$ cat config.mk
export PLATFORM = asap7
export DESIGN_NAME = reply_timingctrl
export DESIGN_NICKNAME = d
export VERILOG_FILES = /design/src/rtl/reply_timingctrl.sv
export SDC_FILE = /design/constraint.sdc
export NUM_CORES = 1
export LEC_CHECK = 0
export BUFFER_PORTS_ARGS = -buffer_cell BUFx4_ASAP7_75t_R
export CELL_PAD_IN_SITES_DETAIL_PLACEMENT = 2
export CELL_PAD_IN_SITES_GLOBAL_PLACEMENT = 2
export CORE_ASPECT_RATIO = 0.75
export CORE_MARGIN = 1
export CORE_UTILIZATION = 41
export CORNER = BC
export CTS_CLUSTER_DIAMETER = 5
export DETAILED_ROUTE_END_ITERATION = 8
export PLACE_DENSITY = 0.79
export SYNTH_ARGS = -nofsm -noshare
export SYNTH_HDL_FRONTEND = slang
export SYNTH_SLANG_ARGS = --single-unit
$ cat constraint.sdc
# times in ps, capacitances in fF
create_clock -name clk -period 270 [get_ports clk]
set_input_delay 13.5 -clock clk [delete_from_list [all_inputs] [get_ports clk]]
set_output_delay 13.5 -clock clk [all_outputs]
set_load 1 [all_outputs]
$ cat src/rtl/reply_timingctrl.sv
// Slave-side RS422 reply turnaround controller: guard time, driver enable,
// pre-drive idle, reply start, post-stop hold, reply window and watchdog.
module reply_timingctrl #(
  parameter int unsigned CNT_W     = 16,
  parameter int unsigned TURN_CYC  = 600,
  parameter int unsigned PRE_CYC   = 24,
  parameter int unsigned HOLD_CYC  = 120,
  parameter int unsigned REPLY_TMO = 9600,
  parameter int unsigned TX_TMO    = 60000
) (
  input  logic clk,
  input  logic rst_n,
  input  logic cmd_valid,
  input  logic rx_busy,
  input  logic tx_req,
  input  logic tx_en,
  output logic tx_start,
  output logic DE,
  output logic busy,
  output logic timeout,
  output logic abort
);

  localparam logic [CNT_W-1:0] TURN_LAST = CNT_W'(TURN_CYC - 1);
  localparam logic [CNT_W-1:0] PRE_LAST  = CNT_W'(PRE_CYC - 1);
  localparam logic [CNT_W-1:0] HOLD_LAST = CNT_W'(HOLD_CYC - 1);
  localparam logic [CNT_W-1:0] TMO_LAST  = CNT_W'(REPLY_TMO - 1);
  localparam logic [CNT_W-1:0] TX_LAST   = CNT_W'(TX_TMO - 1);

  typedef enum logic [5:0] {
    IDLE  = 6'b000001,
    ARMED = 6'b000010,
    PRE   = 6'b000100,
    START = 6'b001000,
    SEND  = 6'b010000,
    HOLD  = 6'b100000
  } state_t;

  state_t           state_q, state_d;
  logic [CNT_W-1:0] cnt_q, cnt_d;
  logic             tx_en_d;
  logic             done;
  logic             timeout_d, abort_d;
  logic             de_d, busy_d, tx_start_d;

  // Last stop bit has left the transmitter.
  assign done = tx_en_d & ~tx_en;

  // Next state, one-cycle status pulses and next values of the registered outputs.
  always_comb begin
    state_d   = state_q;
    timeout_d = 1'b0;
    abort_d   = 1'b0;
    case (state_q)
      IDLE: begin
        if (cmd_valid) state_d = ARMED;
      end
      ARMED: begin
        if (rx_busy) begin
          state_d = IDLE;
          abort_d = 1'b1;
        end else if (tx_req && (cnt_q >= TURN_LAST)) begin
          state_d = PRE;
        end else if (cnt_q == TMO_LAST) begin
          state_d   = IDLE;
          timeout_d = 1'b1;
        end
      end
      PRE: begin
        if (rx_busy) begin
          state_d = IDLE;
          abort_d = 1'b1;
        end else if (cnt_q == PRE_LAST) begin
          state_d = START;
        end
      end
      START: state_d = SEND;
      SEND: begin
        if (done) begin
          state_d = HOLD;
        end else if (cnt_q == TX_LAST) begin
          state_d = IDLE;
          abort_d = 1'b1;
        end
      end
      HOLD: begin
        if (cnt_q == HOLD_LAST) state_d = IDLE;
      end
      default: state_d = IDLE;
    endcase

    de_d       = (state_d == PRE) || (state_d == START) ||
                 (state_d == SEND) || (state_d == HOLD);
    busy_d     = (state_d != IDLE);
    tx_start_d = (state_d == START);

    if (state_d != state_q) begin
      cnt_d = '0;
    end else if (cnt_q != '1) begin
      cnt_d = cnt_q + CNT_W'(1);
    end else begin
      cnt_d = cnt_q;
    end
  end

  // State, counter and output registers; reset drops the driver at once.
  always_ff @(posedge clk or negedge rst_n) begin
    if (!rst_n) begin
      state_q  <= IDLE;
      cnt_q    <= '0;
      tx_en_d  <= 1'b0;
      DE       <= 1'b0;
      busy     <= 1'b0;
      tx_start <= 1'b0;
      timeout  <= 1'b0;
      abort    <= 1'b0;
    end else begin
      state_q  <= state_d;
      cnt_q    <= cnt_d;
      tx_en_d  <= tx_en;
      DE       <= de_d;
      busy     <= busy_d;
      tx_start <= tx_start_d;
      timeout  <= timeout_d;
      abort    <= abort_d;
    end
  end

endmodule

==> results.md, run 1 <==
* Antenna Cells at 0
* Largest net degree at the start of global routing at 28
* Ys async rst share at 1.00
* Power per Cell Area at 12800 nW/um^2
* First-pass GRT wire length at 995 um
* Vias/cell at between 6 and 7
* Peak supply drop at 3.08 mV
* Post-Syn Instances at 201
* H-tree Lvls at 1
* DIE WIDTH at 11.4 um
* CP endpoint: cnt_q[13]
* Place WS at 17.0 ps
* Die ar. at 103 sq um
* I/O Buffers at 10
* Worst Path Required at 297 ps
* Most common cell in the synthesized netlist: INVx1
* 1st-pass router iterations at 4
* CTS sink count at 27
* Placed cell area at ~30 sq um
* R2R setup slack at just over 10 ps
* Synth top cells by count: INVx1 (29), DFFASRHQNx1 (27), AND4x1 (12)
* Ys Warns at 1
* Worst r2r path cells at 7
* Synthesized cell area at 27.1 sq um
* CP startpoint: cnt_q[2]
* Smallest hold slack at between 1 and 1.5 ps
* WL final at 620 um
* Synth top area cells: DFFASRHQNx1 (38%), INVx1 (4.7%), AND4x1 (4.5%)
* IO Pins at 11
* Cell Rows at 25
* HPWL Detailed at 485 um
* Cell taking the most area after synthesis: DFFASRHQNx1
* Vias in the first global route at just under 2000
* Clock transition at path regs at 36 ps
* Period minus WS final at 260 ps
* Worst flop-to-flop path endpoint: cnt_q[13]
* CTS Buffer Depth at 2
* Crit path launch type: flip-flop
* Final setup viols at 0
* Core Region at 63.1 sq um
* CTS tree: done
* Gr ovfl total at 0
* Clock buffer count from CTS at 3
* Max_slew headroom at 0.724
* Final Max Tran Viols at 0
* Register area share after synthesis at 0.377
* Run status: complete, no violations
* Initial core utilization at 0.430
* CP Class: reg2reg
* Core Util, Final at 0.495
* Worst-margin pin slew at 88.2 ps
* Setup Skew at 5.46 ps
* RSZ-0062 raised after global routing: no
* 1st-iter DRT viols at 69
* Worst skew pair latency at approximately 40 ps
* Final worst slack at 10.2 ps
* Fillers at 440
* Final Hold Fails at 0
* CP arrival at ~290 ps
* Avg Cell Area, Syn at 0.135 sq um
* Worst setup EP type: flip-flop
* RD Place Congestion at 0.560
* Final instance area at 31.2 sq um
* Resized cells post-CTS at 0
* Worst min path class: in2reg
* Layout cell share with drive strength beyond 1 at 0.329
* Leak pwr at 16.7 nW
* R2R Path Start: cnt_q[2]
* Top cell type's share of synthesized area at 0.377
* Die height at 9.04 um
* Post-synthesis cell type count at 34
* GRT Total Usage at 0.0781
* CTS root buf: BUFx2
* Primary FF master, synth: DFFASRHQNx1
* Fmax at 3850 MHz
* Detail Route Antenna Nets at 0
* Number of remaining DRC errors at 0
* Synth Register Bits at 27
* Drt wl/cell at 2.09 um
* Worst Path Max Fanout at 16
* Setup TNS at 0 ps
* Via Count at 2056
* Final period util at 0.962
* Area Growth Syn to Fin at 15.0%
* Max Cap Violations at 0
* Total Nets Final at 253
-- sequential cells by signal, indices dropped and copies added, names as in the netlist --
register and flops:
abort 1, tx_start 1, tx_en_d 1, timeout 1, cnt_q 16, busy 1
state_q 5, DE 1
-- metrics by stage --
stage	power (W)	std cells
after global placement	0.000307	286
after detailed placement	0.000313	286
after CTS	0.000400	295
after global routing	0.000413	296
after floorplan	0.000288	227
final	0.000400	296
-- metal layers --
layer	vias to the layer above	routed length (um)	track usage	share of wire
M1	771	-	-	-
M2	1196	262	0.191	0.42
M3	79	302	0.154	0.49
M4	10	46	0.0238	0.074
M5	0	8	0.00978	0.013
M6	0	0	0	0
M7	-	0	0	0
-- report_power, final --
| group | switching [W] | total, W | internal [W] | leakage (nW) |
|---|---|---|---|---|
| Clock | 0.0000473 | 0.0000879 | 0.0000406 | 0.359 |
| Sequential | 0.0000197 | 0.000141 | 0.000122 | 2.79 |
| Combinational | 0.0000972 | 0.000171 | 0.0000737 | 13.6 |
-- final cells by class --
| class | count | area, sq um | share of cell area |
|---|---|---|---|
| Sequential cell | 27 | 10.2 | 0.328 |
| Multi-Input combinational cell | 133 | 14.3 | 0.457 |
| Timing Repair Buffer | 26 | 2.33 | 0.0748 |
| Clock buffer | 4 | 0.452 | 0.0145 |
| Tap cell | 50 | 1.46 | 0.0468 |
| Tie cell | 27 | 1.18 | 0.0379 |
| Inverter | 29 | 1.27 | 0.0407 |
-- worst max-delay path: stages (launching register included) --
cell and delay [ps]:
DFFASRHQNx1 51, BUFx3 20, OA31x2 19, OR5x1 37
AO21x1 26, AOI22x1 20, AO31x2 34, AND4x2 33
-- what timing repair did --
action / CTS / global route
setup buffers: 0 / 0
hold buffers: 5 / 1
endpoints found under the hold margin: 29 / 1
-- placed cells by master (no fill, tap or decap), drive strengths merged --
| cell | Yosys | routed |
|---|---|---|
| BUF | 11 | 30 |
| INV | 29 | 29 |
| DFFASRHQN | 27 | 27 |
| TIEHI | 1 | 27 |
| AND4 | 20 | 20 |
| AND3 | 19 | 19 |
| NOR2 | 11 | 11 |
| NAND2 | 10 | 10 |
| OR2 | 8 | 8 |
| AO21 | 7 | 7 |
| OR4 | 7 | 7 |
| AND2 | 6 | 6 |
| OAI21 | 6 | 6 |
| OR3 | 6 | 6 |
| OA211 | 5 | 5 |
| OR5 | 5 | 5 |
| XNOR2 | 4 | 4 |
| AND5 | 3 | 3 |
| NAND3 | 3 | 3 |
| OA21 | 3 | 3 |
| XOR2 | 2 | 2 |
| AOI22 | 2 | 2 |
| NOR3 | 2 | 2 |
| OA31 | 1 | 1 |
| AO32 | 1 | 1 |
| AO31 | 1 | 1 |
| OA22 | 1 | 1 |
-- how the worst min path moves through the flow --
stage | startpoint | end | depth (start not counted)
after detailed placement | tx_en | tx_en_d | 1
after floorplan | rst_n | state_q[0] | 0
final | rx_busy | timeout | 3
after global placement | tx_en | tx_en_d | 1
after CTS | tx_en | tx_en_d | 3
after global routing | rx_busy | timeout | 3
-- cell families (layout without fill, tap and decap cells) --
kind of cell,after synthesis,after routing,share of synthesized area
AO/OA/AOI/OAI,27,27,0.118
XOR/XNOR,6,6,0.0355
buffers and inverters,40,59,0.0952
flip-flops,27,27,0.377
other,1,27,0.00161
AND/OR/NAND/NOR,100,100,0.372
Note: power is estimated with default switching activity, not from simulation.
==> run 2, diff against run 1 <==
PLACE_DENSITY = 0.84   (was 0.79)
==> results.md, run 2 (synthesized netlist as in run 1, its figures left out) <==
* RSZ-0062 raised after global routing: no
* Switching share of power at 0.437
* Worst skew pair latency at 41 ps
* # hold bufs at CTS at 6
* CTS tree: done
* Hold path cells at 3
* Worst flop-to-flop path endpoint: cnt_q[6]
* Top Registers: cnt_q: 16 flops, state_q: 5 flops
* Clock transition at path regs at approximately 40 ps
* Final period util at 0.973
* Commonest non-fill, non-tap cell in the layout: INVx1
* Detail Route Antenna Nets at 0
* H-tree Lvls at 1
* Core Region at 63.1 sq um
* Gr ovfl total at 0
* P_int at 0.000214 W
* Worst-margin pin slew at 90.4 ps
* Clock buffer count from CTS at 3
* DIE WIDTH at 11.4 um
* Final Hold Fails at 1
* Worst r2r path cells at 7
* Leak pwr at 16.9 nW
* Final setup viols at 0
* Crit path launch type: flip-flop
* Violated checks: hold timing
* Setup Skew at 5.55 ps
* Antenna Cells at 0
* Layout cell share with drive strength beyond 1 at 0.337
* Vias in the first global route at about 2000
* Total Nets Final at between 200 and 300
* GRT Total Usage at 0.0846
* I/O Buffers at 10
* Most frequent cells in the layout: INVx1 (29), DFFASRHQNx1 (27), TIEHIx1 (27)
* Worst Path Max Fanout at 16
* HPWL Detailed at 520 um
* DR WL M4 at around 50 um
* Initial core utilization at 0.430
* R2R setup slack at 7 ps
* Placed cell count at roughly 290
* Post-Layout Cell Count at around 300
* Worst setup EP type: flip-flop
* Worst min path class: in2reg
* CP Class: reg2reg
* Logic pwr share at 0.448
* Smallest hold slack at -0.0968 ps
* 1st-iter DRT viols at 58
* Max reg flops at 16
* 1st-pass router iterations at 3
* WL final at about 660 um
* Worst Path Required at 296 ps
* Max Cap Violations at 0
* M3 routed WL at 307 um
* Via Count at 2042
* CTS sink count at 27
* Max_slew headroom at 0.718
* CP arrival at 289 ps
* Die ar. at around 100 sq um
* Reg power frac at 0.374
* Run status: complete, but fails checks
* P_sw at 0.000166 W
* Peak supply drop at approximately 2.3 mV
* IO Pins at 11
* Largest net degree at the start of global routing at 28
* Vias/cell at 6.83
* Resized cells post-CTS at 0
* Period minus WS final at between 200 and 300 ps
* R2R Path Start: cnt_q[1]
* Number of remaining DRC errors at 0
* Register bank with the most flops: cnt_q
* Power per Cell Area at 12100 nW/um^2
* Final Max Tran Viols at 0
* Setup TNS at 0 ps
* M2 WL at between 200 and 300 um
* Setup bufs post-CTS at 0
* CTS Buffer Depth at 2
* RD Place Congestion at 0.573
* Drt wl/cell at 2.20 um
* First-pass GRT wire length at 1050 um
* HP Start: rx_busy
* Clock network power share at 0.178
* Die height at 9.04 um
* Worst Hold End: timeout
* Cell Rows at 25
* Area Growth Syn to Fin at 15.4%
* Fmax at 3800 MHz
* CTS root buf: BUFx2
==> run 2: cell types whose count changed in the layout (fill, tap and decap cells not counted) <==
cell    before  now
INVx4        0    1
BUFx12       1    0
BUFx2        9   10
BUFx3       10   12
==> run 2: metal layers <==
metal	track usage	share of wire	vias to the layer above
M4	0.0230	0.076	9
M1	-	-	777
M2	0.219	0.45	1146
M6	0	0	0
M5	0.00978	0.011	0
M3	0.159	0.47	110
M7	0	0	-
==> run 2: worst max-delay path by stage <==
stage               startpoint         to  slack (ps)  cells after the start
floorplan             cnt_q[1]   cnt_q[0]          22                      7
global placement      cnt_q[0]  cnt_q[11]          20                      6
detailed placement    cnt_q[0]  cnt_q[11]          17                      6
CTS                   cnt_q[1]   cnt_q[6]          13                      7
global route          cnt_q[1]   cnt_q[6]           2                      7
finish                cnt_q[1]   cnt_q[6]           7                      7
==> run 2: power groups by stage <==
stage	clock network, W	registers, W	logic (W)
global route	0.0000724	0.000144	0.000179
global placement	0	0.000145	0.000164
floorplan	0	0.000136	0.000152
CTS	0.0000697	0.000142	0.000169
finish	0.0000678	0.000142	0.000170
detailed placement	0	0.000145	0.000167
==> run 2: critical path: stages, from the launching register on <==
cell and delay, ps:
DFFASRHQNx1 51, BUFx3 20, OA31x2 20, OR5x1 38, AO21x1 25, AOI22x1 19, AO31x2 34, AND4x2 33
==> run 2: cell type report <==
cell class | instances | area, sq um
fillers | 455 | 31.8
tie cells | 27 | 1.18
flip-flops and latches | 27 | 10.2
multi-input cells | 133 | 14.3
clock inverters | 1 | 0.0875
inverters | 29 | 1.27
repair buffers | 29 | 2.58
clock buffers | 3 | 0.219
well taps | 50 | 1.46
==> run 2: per-stage QoR <==
stage / power (W) / utilization / instance area [sq um] / worst slack [ps] / hold WS (ps)
after floorplan: 0.000288 / - / 28.3 / 21.6 / -12.3
after global placement: 0.000309 / 0.483 / 30.5 / 19.6 / 21.2
after detailed placement: 0.000312 / 0.483 / 30.5 / 17.4 / 21.4
after CTS: 0.000381 / 0.495 / 31.2 / 12.8 / 1.16
after global routing: 0.000395 / 0.496 / 31.3 / 1.53 / 0.610
final: 0.000380 / 0.496 / 31.3 / 7.16 / -0.0968
==> run 3, diff against run 2 <==
HOLD_SLACK_MARGIN = 15.0   (was unset)
==> results.md, run 3 (synthesized netlist as in run 1, its figures left out) <==
* Run status: complete, no violations
* Worst skew pair latency at roughly 42 ps
* Drt wl/cell at roughly 2.2 um
* M4 Usage GRT at 0.0270
* Worst Path Required at 297 ps
* Gr busiest metal: M2
* Die height at 9.04 um
* Vias/cell at 6.97
* Setup Skew at between 5 and 6 ps
* Clock transition at path regs at 41 ps
* I/O Buffers at 10
* Core Region at 63.1 sq um
* Cell Rows at 25
* CP Class: reg2reg
* Gr ovfl total at 0
* Period minus WS final at 261 ps
* M3 track demand over resource at 0.164
* Initial core utilization at 0.430
* M2 WL at just under 300 um
* DIE WIDTH at 11.4 um
* Max_slew headroom at 0.724
* Final setup viols at 0
* Power per Cell Area at between 10000 and 15000 nW/um^2
* Reg power frac at 0.372
* Detail Route Antenna Nets at 0
* Leak pwr at roughly 17 nW
* Setup bufs post-CTS at 0
* Final Hold Fails at 0
* Largest net degree at the start of global routing at 28
* First-pass GRT wire length at 1070 um
* Worst setup EP type: flip-flop
* Antenna Cells at 0
* Worst-margin pin slew at 88.3 ps
* 1st-pass router iterations at 3
* Final period util at 0.968
* Fillers at 452
* CTS sink count at 27
* Die ar. at between 100 and 150 sq um
* Total Nets Final at 263
* Worst Path Max Fanout at 16
* Smallest hold slack at about 15 ps
* Fmax at 3820 MHz
* Clock buffer count from CTS at 3
* CP arrival at 289 ps
* Placed cell area at 30.5 sq um
* CTS tree: done
* RSZ-0062 raised after global routing: no
* Area Growth Syn to Fin at 17.3%
* Worst min path class: in2reg
* P_sw at about 0.00017 W
* CTS Buffer Depth at 2
* M3 routed WL at 312 um
* P_int at 0.000215 W
* Setup TNS at 0 ps
* Switching share of power at 0.436
* Layout cell share with drive strength beyond 1 at 0.355
* Max reg flops at 16
* DR WL M4 at ~56 um
* IO Pins at 11
* HPWL Detailed at about 520 um
* Via Count at about 2100
* WL final at a little under 700 um
* Resized cells post-CTS at 0
* Peak supply drop at ~2.3 mV
* H-tree Lvls at 1
* GRT Total Usage at 0.0863
* Logic pwr share at 0.447
* Clock network power share at 0.180
* Most frequent cells in the layout: INVx1 (29), DFFASRHQNx1 (27), TIEHIx1 (27)
* RD Place Congestion at 0.573
* Commonest non-fill, non-tap cell in the layout: INVx1
* Number of remaining DRC errors at 0
* Top Registers: cnt_q: 16 flops, state_q: 5 flops
* # hold bufs at CTS at 14
* Register bank with the most flops: cnt_q
* Final Max Tran Viols at 0
* Vias in the first global route at ~2000
* Final instance area at 31.8 sq um
* 1st-iter DRT viols at 66
* Crit path launch type: flip-flop
* M2 Resource Use GR at 0.218
* CTS root buf: BUFx2
* Max Cap Violations at 0
## run 3: cell count changes in the layout (fill, tap and decap cells not counted), sizes merged
cell,change
BUF,+7
## run 3: path summary, 6_finish.rpt
check / from / to / slack, ps / cells past startpoint
max: cnt_q[1] / cnt_q[12] / 9 / 7
min: rx_busy / abort / 15 / 5
max reg2reg: cnt_q[1] / cnt_q[12] / 9 / 7
min reg2reg: cnt_q[13] / cnt_q[13] / 62 / 2
max in group asynchronous: rst_n / state_q[0] / 206 / 4
min in group asynchronous: rst_n / cnt_q[14] / 18 / 4
## run 3: power by group through the flow
stage               logic (W)  clock network [W]  registers [W]
floorplan            0.000152                  0       0.000136
global placement     0.000164                  0       0.000145
detailed placement   0.000167                  0       0.000145
CTS                  0.000171          0.0000697       0.000142
global route         0.000181          0.0000731       0.000144
finish               0.000171          0.0000689       0.000142
## run 3: final cells by class
cell class              instances  area [sq um]  area share
multi-input cells             133          14.3       0.448
flip-flops and latches         27          10.2       0.322
clock buffers                   3         0.219     0.00688
clock inverters                 1        0.0875     0.00275
repair buffers                 36          3.09      0.0972
tie cells                      27          1.18      0.0371
well taps                      50          1.46      0.0459
inverters                      29          1.27      0.0399
## run 3: metrics by stage
step,cells,util,setup WS (ps),power [W]
2_1_floorplan,227,-,21.6,0.000288
3_3_place_gp,288,0.483,19.6,0.000309
3_5_place_dp,288,0.483,17.4,0.000312
4_1_cts,306,0.504,12.8,0.000383
5_1_grt,306,0.504,2.11,0.000398
6_report,306,0.504,8.52,0.000382
## run 3: per-layer routing
layer,vias up,share of wire
M6,0,0
M5,0,0.012
M7,-,0
M4,9,0.083
M2,1212,0.44
M3,122,0.46
M1,791,-
## run 3: critical path: stages, from the launching register on
cell and delay, ps:
DFFASRHQNx1 51, BUFx3 20, OA31x2 19, OR5x1 38, AO21x1 25, AOI22x1 19
AO31x2 33, AND4x2 33
